$ cat src/rtl/sha_frame_pkg.sv
// Shared types and constants for the length-prefixed SHA-256 framing stage.
package sha_frame_pkg;

    typedef enum logic [1:0] {
        IDLE    = 2'd0,
        LEN_HI  = 2'd1,
        LEN_LO  = 2'd2,
        PAYLOAD = 2'd3
    } state_t;

    localparam logic [1:0] ERR_NONE    = 2'd0;
    localparam logic [1:0] ERR_LEN     = 2'd1;
    localparam logic [1:0] ERR_TIMEOUT = 2'd2;
    localparam logic [1:0] ERR_BUSY    = 2'd3;

    localparam logic [7:0] SOF_DEFAULT = 8'hA5;

endpackage

$ cat src/rtl/sha_frame_rx_if.sv
// Byte bus from the framer to the SHA-256 processor.
// Handshake: data_in is meaningful only in the single cycle data_valid is high;
// there is no back-pressure, the processor must take every strobe.
interface sha_frame_rx_if;
    logic       start;
    logic [7:0] data_in;
    logic       data_valid;
    logic       data_last;

    modport master (output start, output data_in, output data_valid, output data_last);
    modport slave  (input  start, input  data_in, input  data_valid, input  data_last);
endinterface

$ cat src/rtl/frame_timeout_timer.sv
// Inter-byte watchdog: counts while enabled, flags when TIMEOUT_CYCLES-1 is reached.
module frame_timeout_timer #(
    parameter int TIMEOUT_CYCLES = 2604
) (
    input  logic clk,
    input  logic rst,
    input  logic clear,
    input  logic enable,
    output logic expired
);

    localparam int CW = (TIMEOUT_CYCLES > 1) ? $clog2(TIMEOUT_CYCLES) : 1;
    localparam logic [CW-1:0] LAST = CW'(TIMEOUT_CYCLES - 1);

    logic [CW-1:0] cnt;

    // Saturates at LAST so a stuck enable can never wrap into a false restart.
    always_ff @(posedge clk or posedge rst) begin
        if (rst)
            cnt <= '0;
        else if (clear)
            cnt <= '0;
        else if (enable && (cnt != LAST))
            cnt <= cnt + CW'(1);
    end

    assign expired = enable && !clear && (cnt == LAST);

endmodule

$ cat src/rtl/sha_frame_rx.sv
// Length-prefixed frame parser feeding the SHA-256 processor (SOF, LEN_HI, LEN_LO, payload).
// Optional inter-byte timeout enabled by defining SHA_FRAME_TIMEOUT_EN.
module sha_frame_rx
    import sha_frame_pkg::*;
#(
    parameter logic [7:0] SOF            = SOF_DEFAULT,
    parameter int         MAX_LEN        = 1024,
    parameter int         TIMEOUT_CYCLES = 2604
) (
    input  logic           clk,
    input  logic           rst,
    input  logic [7:0]     rx_data,
    input  logic           rx_valid,
    input  logic           busy,
    sha_frame_rx_if.master sha,
    output logic           frame_err,
    output logic [1:0]     err_code,
    output state_t         state_dbg
);

    generate
        if (MAX_LEN < 1 || MAX_LEN > 65535 || TIMEOUT_CYCLES < 2) begin : g_bad_param
            $error("sha_frame_rx: MAX_LEN must be 1..65535 and TIMEOUT_CYCLES >= 2");
        end
    endgenerate

    localparam logic [15:0] MAX_LEN_W = 16'(MAX_LEN);

    state_t      state, state_nx;
    logic [7:0]  len_hi;
    logic [15:0] remaining;
    logic [15:0] len;
    logic        len_bad;
    logic        expired;

    logic        start_q, dv_q, last_q;
    logic [7:0]  data_q;
    logic        start_d, dv_d, last_d, err_d;
    logic [1:0]  err_code_d;

    assign len     = {len_hi, rx_data};
    assign len_bad = (len == 16'd0) || (len > MAX_LEN_W);

`ifdef SHA_FRAME_TIMEOUT_EN
    // Clearing throughout IDLE means each active state is entered with a fresh count.
    frame_timeout_timer #(
        .TIMEOUT_CYCLES(TIMEOUT_CYCLES)
    ) u_timer (
        .clk     (clk),
        .rst     (rst),
        .clear   (rx_valid || (state == IDLE)),
        .enable  (state != IDLE),
        .expired (expired)
    );
`else
    assign expired = 1'b0;
`endif

    always_ff @(posedge clk or posedge rst) begin
        if (rst)
            state <= IDLE;
        else
            state <= state_nx;
    end

    // A byte arriving on the expiry cycle wins over the timeout.
    always_comb begin
        state_nx = state;
        case (state)
            IDLE:    if (rx_valid && (rx_data == SOF) && !busy) state_nx = LEN_HI;
            LEN_HI:  if (rx_valid) state_nx = LEN_LO;
                     else if (expired) state_nx = IDLE;
            LEN_LO:  if (rx_valid) state_nx = len_bad ? IDLE : PAYLOAD;
                     else if (expired) state_nx = IDLE;
            PAYLOAD: if (rx_valid) begin
                         if (remaining == 16'd1) state_nx = IDLE;
                     end else if (expired) begin
                         state_nx = IDLE;
                     end
            default: state_nx = IDLE;
        endcase
    end

    always_comb begin
        start_d    = 1'b0;
        dv_d       = 1'b0;
        last_d     = 1'b0;
        err_d      = 1'b0;
        err_code_d = err_code;
        case (state)
            IDLE: begin
                if (rx_valid && (rx_data == SOF) && busy) begin
                    err_d      = 1'b1;
                    err_code_d = ERR_BUSY;
                end
            end
            LEN_LO: begin
                if (rx_valid) begin
                    start_d    = !len_bad;
                    err_d      = len_bad;
                    err_code_d = len_bad ? ERR_LEN : err_code;
                end
            end
            PAYLOAD: begin
                if (rx_valid) begin
                    dv_d   = 1'b1;
                    last_d = (remaining == 16'd1);
                end
            end
            default: ;
        endcase
        if (expired && !rx_valid && (state != IDLE)) begin
            err_d      = 1'b1;
            err_code_d = ERR_TIMEOUT;
        end
    end

    always_ff @(posedge clk or posedge rst) begin
        if (rst) begin
            start_q   <= 1'b0;
            dv_q      <= 1'b0;
            last_q    <= 1'b0;
            frame_err <= 1'b0;
            err_code  <= ERR_NONE;
            data_q    <= 8'h00;
            len_hi    <= 8'h00;
            remaining <= 16'd0;
        end else begin
            start_q   <= start_d;
            dv_q      <= dv_d;
            last_q    <= last_d;
            frame_err <= err_d;
            err_code  <= err_code_d;
            if (dv_d)
                data_q <= rx_data;
            if ((state == LEN_HI) && rx_valid)
                len_hi <= rx_data;
            if (start_d)
                remaining <= len;
            else if (dv_d)
                remaining <= remaining - 16'd1;
        end
    end

    assign sha.start      = start_q;
    assign sha.data_valid = dv_q;
    assign sha.data_last  = last_q;
    assign sha.data_in    = data_q;
    assign state_dbg      = state;

endmodule

$ cat src/flat_wrapper.sv
// flat-port wrapper written by rule: the top's interface ports become plain ports
module sha_frame_rx_flat import sha_frame_pkg::*;
#(
    parameter logic [7:0] SOF            = SOF_DEFAULT,
    parameter int         MAX_LEN        = 1024,
    parameter int         TIMEOUT_CYCLES = 2604
)
  (clk, rst, rx_data, rx_valid, busy, frame_err, err_code, state_dbg, sha_start, sha_data_in, sha_data_valid, sha_data_last);
  sha_frame_rx_if sha_i ();
  input  logic clk;
  input  logic rst;
  input  logic [7:0] rx_data;
  input  logic rx_valid;
  input  logic busy;
  output logic frame_err;
  output logic [1:0] err_code;
  output state_t state_dbg;
  output wire logic [$bits(sha_i.start)-1:0] sha_start;
  output wire logic [$bits(sha_i.data_in)-1:0] sha_data_in;
  output wire logic [$bits(sha_i.data_valid)-1:0] sha_data_valid;
  output wire logic [$bits(sha_i.data_last)-1:0] sha_data_last;
  assign sha_start = sha_i.start;
  assign sha_data_in = sha_i.data_in;
  assign sha_data_valid = sha_i.data_valid;
  assign sha_data_last = sha_i.data_last;
  sha_frame_rx #(.SOF(SOF), .MAX_LEN(MAX_LEN), .TIMEOUT_CYCLES(TIMEOUT_CYCLES)) u_core (.clk(clk), .rst(rst), .rx_data(rx_data), .rx_valid(rx_valid), .busy(busy), .sha(sha_i), .frame_err(frame_err), .err_code(err_code), .state_dbg(state_dbg));
endmodule
$ cat config.mk
export PLATFORM = ihp-sg13g2
export DESIGN_NAME = sha_frame_rx_flat
export DESIGN_NICKNAME = d
export VERILOG_FILES = /design/src/rtl/sha_frame_pkg.sv /design/src/rtl/sha_frame_rx_if.sv /design/src/rtl/frame_timeout_timer.sv /design/src/rtl/sha_frame_rx.sv /design/src/flat_wrapper.sv
export SDC_FILE = /design/constraint.sdc
export NUM_CORES = 1
export LEC_CHECK = 0
export BUFFER_PORTS_ARGS = -buffer_cell sg13g2_buf_4
export CAP_MARGIN = 40
export CORE_UTILIZATION = 40
export CTS_BUF_LIST = sg13g2_buf_8 sg13g2_buf_16
export DETAILED_ROUTE_END_ITERATION = 7
export GPL_TIMING_DRIVEN = 0
export PLACE_DENSITY_LB_ADDON = 0.05
export SLEW_MARGIN = 20
export SYNTH_ARGS = -nofsm -noshare
export SYNTH_HDL_FRONTEND = slang
export SYNTH_SLANG_ARGS = --single-unit
$ cat constraint.sdc
create_clock -name clk -period 2.4 [get_ports clk]
set_input_delay 0.48 -clock clk [delete_from_list [all_inputs] [get_ports clk]]
set_output_delay 0.48 -clock clk [all_outputs]
set_load 0.01 [all_outputs]
-- After elaboration in Yosys (flattened, before gate mapping)
Cells that the tools add are included.
- register bits: 40
- input port bits: 12
- output and inout bits: 16
- logic and storage cells: 58
- add/subtract/negate cells: 1
- order comparisons: 1
- equal/unequal tests: 12
- mux-type cells: 22
- reductions and logical operators: 13
- operators with widths (kind ; count):
    16-bit 2-to-1 mux ; 2
    2-bit 2-to-1 mux ; 9
    16-bit by 1-bit == test with 1-bit output, second input constant ; 1
    16-bit by 11-bit greater-than comparator with 1-bit output, second input constant ; 1
    16-bit logical NOT ; 1
    16-bit by 1-bit subtractor with 16-bit output, second input constant ; 1
    8-bit == test, second input constant ; 1
    1-bit 2-to-1 mux ; 8
    2-bit by 1-bit inequality test with 1-bit output, second input constant ; 4
    2-bit case mux with 4 select lines ; 1
    2-bit inequality test, second input constant ; 3
    5-bit AND reduction ; 1
    2-bit == test, second input constant ; 2
    1-bit logical AND ; 4
    2-bit case mux with 2 select lines ; 1
    4-bit AND reduction ; 1
    2-bit nonzero test ; 2
    2-bit by 1-bit == test with 1-bit output, second input constant ; 1
    1-bit logical NOT ; 2
    2-bit logical NOT ; 1
    1-bit case mux with 2 select lines ; 1
    1-bit logical OR ; 1

-- Depth between registers and ports, before layout
Gate-level depths: netlist of run 1.
- depth in word-level cells: 6
- depth in mapped cells: 7
- gate-level depth less buffers: 6

-- Worst setup path before layout of run 1
OpenSTA, ideal clock, no wires.
- path type: input-to-reg
- from: input rx_data[1]
- to: register u_core.remaining[2]
- library setup time: 0.122 ns
- arrival: 1.328 ns
- setup slack: 0.950 ns
- cell stages on the path: 6
- cell sequence: nor4_2 -> and3_1 -> mux2_2 -> buf_8 -> nand2_2 -> mux2_1
- longest elaborated chain between the ends: 6
- elaborated cells on any way between the ends: 8
- RTL lines (item ; RTL line ; text):
    start: declaration ; flat_wrapper.sv:12 ; input logic [7:0] rx_data;
    16-bit by 11-bit greater-than comparator with 1-bit output / 16-bit logical NOT (equally long branches) ; sha_frame_rx.sv:42 ; assign len_bad = (len == 16'd0) || (len > MAX_LEN_W);
    1-bit logical OR (*) ; sha_frame_rx.sv:42 ;
    1-bit logical NOT (*) ; sha_frame_rx.sv:99 ; start_d = !len_bad;
    1-bit 2-to-1 mux (*) ; sha_frame_rx.sv:98 ; if (rx_valid) begin
    1-bit 2-to-1 mux (*) ; sha_frame_rx.sv:90 ; case (state)
    16-bit 2-to-1 mux / 2-bit nonzero test (equally long branches) ; - ;
    end signal: assignment ; sha_frame_rx.sv:139 ; remaining <= len;
    end signal: assignment ; sha_frame_rx.sv:141 ; remaining <= remaining - 16'd1;
    end: declaration ; sha_frame_rx.sv:31 ; logic [15:0] remaining;
Mark *: on every way between the ends. The rest lies on a longest branch, timed or not.
A chain may end at the register's enable or synchronous reset.

-- Worst setup path in the final report of run 1
- from: input rx_data[1]
- to: register u_core.remaining[10]
Same word-level chain as after synthesis.

==> results of run 1 <==
worst paths after layout:
check	start	endpoint	slack, ps
setup reg to reg	u_core.state_dbg[1]$_DFFE_PP0P_	u_core.remaining[10]$_DFFE_PP0P_	800
setup / recovery	rx_data[1]	u_core.remaining[10]$_DFFE_PP0P_	730
min in group asynchronous	rst	u_core.remaining[4]$_DFFE_PP0P_	670
max in group asynchronous	rst	u_core.state_dbg[1]$_DFFE_PP0P_	1150
hold reg to reg	u_core.err_code[1]$_DFFE_PP0P_	u_core.err_code[1]$_DFFE_PP0P_	310
hold / removal	u_core.err_code[1]$_DFFE_PP0P_	u_core.err_code[1]$_DFFE_PP0P_	310
final cells by class:
class,count,area (um^2)
Timing Repair Buffer,39,479
Buffer,5,70.8
Clock buffer,9,212
Multi-Input combinational cell,123,1510
Sequential cell,40,1960
Fill cell,473,4270
Inverter,5,29.0
cell usage after synthesis (3+ instances only):
master / number
nand2_1: 8
nand3_1: 5
and3_1: 3
xnor2_1: 9
nor4_1: 3
and2_1: 7
or2_1: 3
mux2_1: 22
nor4_2: 4
xor2_1: 4
a22oi_1: 3
inv_1: 4
nor2_1: 13
nor3_1: 7
o21ai_1: 10
nand4_1: 4
dfrbpq_1: 40
mux2_2: 4
power breakdown:
group | internal, W | switching, W
combinational | 0.000360 | 0.000253
sequential | 0.00130 | 0.000146
clock | 0.000275 | 0.000172
total | 0.00193 | 0.000572
per-layer routing:
layer	share of wire	vias to the layer above
Metal2	0.54	678
Metal5	0	-
Metal1	-	748
Metal3	0.46	14
Metal4	0.0085	0
metrics by stage:
step	worst slack, ps	util	total power [W]	hold WS [ps]
2_1_floorplan	950	-	0.00182	290
3_3_place_gp	688	0.464	0.00203	288
3_5_place_dp	563	0.474	0.00207	301
4_1_cts	741	0.499	0.00252	310
5_1_grt	660	0.499	0.00263	327
6_report	729	0.499	0.00251	309
cell families (layout without fill, tap and decap cells):
kind of cell	count (synthesis)	in the layout	share of synthesized area
DFF	40	40	0.549
AOI/OAI and AO/OA	17	17	0.0472
muxes	26	26	0.134
xor gates and xnor gates	13	13	0.0529
and+or+nand+nor	67	67	0.189
buffers and inverters	10	58	0.0280
state kept, by name, summed over array words and instances (netlist names), 2 cells and up:
register	cells
u_core.err_code	2
u_core.sha.data_in	8
u_core.remaining	16
u_core.len_hi	8
u_core.state_dbg	2
worst reg2reg max path, stage delays in order (launching register included):
cell      delay, ps
dfrbpq_1        180
buf_1           160
nor2b_1         220
and3_1          160
mux2_2          120
buf_8            70
buf_1           180
nand2_2         220
mux2_1          180
==> flow_summary_export.csv, run 1 <==
group,metric,value,unit
outcome,status,"completed",
drt,wl_per_cell,29.2,um
drt,wl_metal2,3.46,mm
finish,fin_nets,235,
drt,route.detailed.drc,0,
floorplanning,io-pin-count,28,
pwr,power.leakage,298,nW
clock_tree,htreeDepth,3,
clock_tree,cts.reportedPaths.clkPinSlew,30,ps
worst_setup_path,crit_arrival,1720,ps
worst_setup_path,cp_max_fo,8,
hold_path,hp-class,"reg -> reg",
logic_synthesis,synth.top_cell.area_share,0.549,
timing,period_minus_slack,1670,ps
floorplanning,start_util,0.418,
floorplanning,coreArea,8530,um^2
grt,metal4_usage,0.000858,
timing,worst_pin_slew,381,ps
drt,drt-pass1-iter-count,5,
clock_tree,clk_latency,170,ps
drt,final_antenna_net_count,0,
placement,gp_congestion,0.505,
finish,layout_common_cells,"40 x dfrbpq_1, 27 x buf_4, 22 x mux2_1",
drt,wirelength,6.45,mm
finish,stdcell_count,221,
clock_tree,cts_resized,0,
worst_setup_path,crit_cells,8,
logic_synthesis,ys_types,33,
logic_synthesis,seq_area_frac_synth,0.549,
placement,dpl.cell_count,212,
pwr,max-vdd-ir-drop,5770,uV
worst_setup_path,slowest_stage,"mux2_2",
job,drv_cap,0,
clock_tree,clock_sinks,40,
grt,grt_max_degree,9,
floorplanning,tapCellCount,0,
placement,hpwl,4.89,mm
drt,route.metal4.wl,55,um
logic_synthesis,ys_ff_latch,40,
drt,route.metal3.wl,2.94,mm
worst_setup_path,path_buf_inv,3,
placement,port_buffers,27,
grt,grt.busiest_layer,"Metal2",
finish,drive_gt1_frac,0.231,
grt,grt_pass1_vias,1602,
hold_path,min_path_cells,2,
timing,setup_violations,0,
worst_setup_path,crit_path_cell_trace,"buf_4, nor4_2, and3_1, mux2_2, buf_8, buf_1, nand2_2, mux2_1",
worst_setup_path,cpLargestDelayFamily,"simple AND/OR/NAND/NOR gates",
finish,diodes,0,
drt,viasPerCell,6.52,
finish,area_growth_syn_to_layout,19.4,%
logic_synthesis,syn_area_per_cell,20.6,um^2
clock_tree,cts_tree,"done",
logic_synthesis,yosysTopAreaCell,"dfrbpq_1",
worst_setup_path,critPathKind,"in -> reg",
worst_setup_path,required,2450,ps
timing,drv_slew,0,
grt,antenna_found_initial,0,
drt,vias,1440,
logic_synthesis,synth_warnings,1,
grt,gr-usage-metal2,0.143,
clock_tree,cts_root_buffer,"buf_8",
timing,drv_fanout,0,
finish,fin_area,4260,um^2
floorplanning,std_cell_rows,24,
logic_synthesis,syn-instance-count,173,
placement,dpl_cell_area,4050,um^2
grt,gr-usage-metal3,0.0945,
worst_setup_path,startpoint_type,"primary input",
grt,grt_pass1_wl,10.4,mm
timing,hold_viol_final,0,
clock_tree,cts_hold_buffers,0,
finish,final_common_cell,"dfrbpq_1",
timing,clock_skew,2.96,ps
floorplanning,dieArea,16800,um^2
clock_tree,clockBufferDepth,2,
worst_setup_path,slowest_delay,200,ps
grt,grt_usage,0.0581,
pwr,p_per_area,588,nW/um^2
floorplanning,die_y,129,um
drt,initialDrtViolationCount,47,
clock_tree,cts_buffers,9,
timing,tns,0,ps
worst_setup_path,crit_path_end_kind,"register",
worst_setup_path,reg2reg_depth,8,
timing,timing.fmax,599,MHz
logic_synthesis,syn_nets,185,
timing,maxSlewHeadroom,0.848,
timing,rsz0062_at_grt,"false",
logic_synthesis,synth_flop_cell,"dfrbpq_1",
clock_tree,postCtsSetupBuffers,0,
grt,grt_overflow,0,
logic_synthesis,synthTopCellsByArea,"dfrbpq_1 55%, mux2_1 11%, xnor2_1 3.7%",
logic_synthesis,syn-cell-area,3570,um^2
floorplanning,fp.dieW,129,um
timing,post-route-period-util,0.696,
No activity file was read; power rests on OpenSTA's default activity.
==> run 2: changes to the inputs <==
==> constraint.sdc (replaced) <==
create_clock -name clk -period 1.4 [get_ports clk]
set_input_delay 0.28 -clock clk [delete_from_list [all_inputs] [get_ports clk]]
set_output_delay 0.28 -clock clk [all_outputs]
set_load 0.01 [all_outputs]
==> flow_summary_export.csv, run 2 (synthesis results as in run 1) <==
group,metric,value,unit
outcome,status,"completed",
floorplanning,tapCellCount,0,
pwr,fin_total_pwr,0.00433,W
floorplanning,die_y,129,um
grt,grt_pass1_wl,10.5,mm
worst_setup_path,reg2reg_depth,9,
finish,drive_gt1_frac,0.254,
grt,grt_pass1_vias,1613,
timing,post-route-period-util,0.931,
drt,wl_per_cell,28.6,um
finish,largest-register,"u_core.remaining",
floorplanning,start_util,0.418,
pwr,p_per_area,995,nW/um^2
drt,route.metal4.wl,85,um
clock_tree,cts_tree,"done",
drt,route.metal3.wl,2.96,mm
clock_tree,clock_sinks,40,
hold_path,min_path_cells,2,
clock_tree,htreeDepth,3,
timing,hold_viol_final,0,
finish,fin_area,4350,um^2
hold_path,hold_end,"u_core.err_code[1]$_DFFE_PP0P_",
hold_path,min_from,"u_core.err_code[1]$_DFFE_PP0P_",
grt,grt_usage,0.0587,
finish,largest_register_ff_count,16,
timing,rsz0062_at_grt,"false",
grt,antenna_found_initial,0,
worst_setup_path,timing.rr.start,"u_core.state_dbg[1]$_DFFE_PP0P_",
drt,vias,1465,
worst_setup_path,r2r_end,"u_core.remaining[10]$_DFFE_PP0P_",
worst_setup_path,startpoint_type,"register",
clock_tree,clk_latency,170,ps
drt,wirelength,6.51,mm
floorplanning,std_cell_rows,24,
floorplanning,dieArea,16800,um^2
floorplanning,io-pin-count,28,
worst_setup_path,required,1450,ps
placement,port_buffers,27,
drt,viasPerCell,6.43,
drt,drt-pass1-iter-count,4,
timing,worst_pin_slew,394,ps
timing,maxSlewHeadroom,0.843,
floorplanning,coreArea,8530,um^2
worst_setup_path,cp_max_fo,8,
worst_setup_path,r2r_slack,100,ps
timing,clock_skew,3.41,ps
grt,grt_overflow,0,
clock_tree,clockBufferDepth,2,
drt,wl_metal2,3.47,mm
floorplanning,fp.dieW,129,um
timing,drv_fanout,0,
worst_setup_path,crit_arrival,1350,ps
drt,final_antenna_net_count,0,
clock_tree,cts_buffers,9,
placement,hpwl,4.89,mm
grt,grt_max_degree,9,
timing,period_minus_slack,1300,ps
finish,area_growth_syn_to_layout,22.0,%
timing,setup_violations,0,
timing,drv_slew,0,
finish,layout_common_cells,"40 x dfrbpq_1, 28 x buf_4, 22 x mux2_1",
placement,gp_congestion,0.505,
timing,timing.fmax,767,MHz
drt,highest_layer,"Metal5",
worst_setup_path,crit_path_end_kind,"register",
hold_path,hp-class,"reg -> reg",
pwr,max-vdd-ir-drop,9960,uV
clock_tree,cts_root_buffer,"buf_8",
finish,final_common_cell,"dfrbpq_1",
placement,dpl_cell_area,4050,um^2
worst_setup_path,critPathKind,"reg -> reg",
drt,route.detailed.drc,0,
timing,worst_hold_slack,303,ps
finish,fin_nets,242,
pwr,power.leakage,292,nW
job,drv_cap,0,
drt,initialDrtViolationCount,63,
clock_tree,cts.reportedPaths.clkPinSlew,30,ps
finish,diodes,0,
-- run 2: cell types whose count changed in the layout (fill, tap and decap cells not counted), sizes merged --
cell,change
buf,+7
-- run 2: routing by layer --
| metal | up-vias | global-route usage |
|---|---|---|
| Metal4 | 2 | 0.000572 |
| Metal5 | - | 0 |
| Metal1 | 760 | - |
| Metal2 | 675 | 0.145 |
| Metal3 | 28 | 0.0947 |
-- run 2: per-stage QoR --
step           TNS [ps]  setup WS (ps)  instances  utilization
5_1_grt               0           11.2        228        0.510
2_1_floorplan         0            150        173            -
3_3_place_gp      -4510           -112        200        0.464
6_report              0           96.8        228        0.510
4_1_cts               0           18.5        223        0.504
3_5_place_dp      -2340           -237        212        0.474
-- run 2: worst max path at each step --
stage,depth (start not counted),slack [ps],endpoint,start
4_1_cts,9,20,u_core.remaining[4]$_DFFE_PP0P_,u_core.state_dbg[1]$_DFFE_PP0P_
5_1_grt,9,10,u_core.remaining[10]$_DFFE_PP0P_,u_core.state_dbg[1]$_DFFE_PP0P_
6_report,9,100,u_core.remaining[10]$_DFFE_PP0P_,u_core.state_dbg[1]$_DFFE_PP0P_
2_1_floorplan,6,150,u_core.remaining[2]$_DFFE_PP0P_,rx_data[1]
3_5_place_dp,8,-240,u_core.remaining[0]$_DFFE_PP0P_,rx_data[1]
3_3_place_gp,2,-110,u_core.err_code[0]$_DFFE_PP0P_,rst
-- run 2: power by group --
| group | switching, W | internal [W] | total (W) |
|---|---|---|---|
| combinational | 0.000440 | 0.000642 | 0.00108 |
| sequential | 0.000255 | 0.00223 | 0.00248 |
| clock | 0.000298 | 0.000471 | 0.000769 |
-- run 2: layout make-up --
type | count | area [um^2]
plain buffers | 5 | 70.8
clock buffers | 9 | 212
fillers | 474 | 4180
inverters | 5 | 29.0
multi-input cells | 123 | 1520
flip-flops and latches | 40 | 1960
repair buffers | 46 | 559
-- run 2: timing repair --
item	in CTS	in global routing
pin swaps	1	2
resized for setup	2	4
hold buffers	0	0
setup buffers	2	5
setup endpoints to repair	9	11
-- run 2: worst max-delay path, stage by stage, from the launching register on --
cell and delay (ps):
dfrbpq_1 180, buf_2 120, nor2b_2 160, and3_1 140, mux2_2 110, buf_8 70, buf_4 110, nand2_2 60
buf_8 100, mux2_1 130
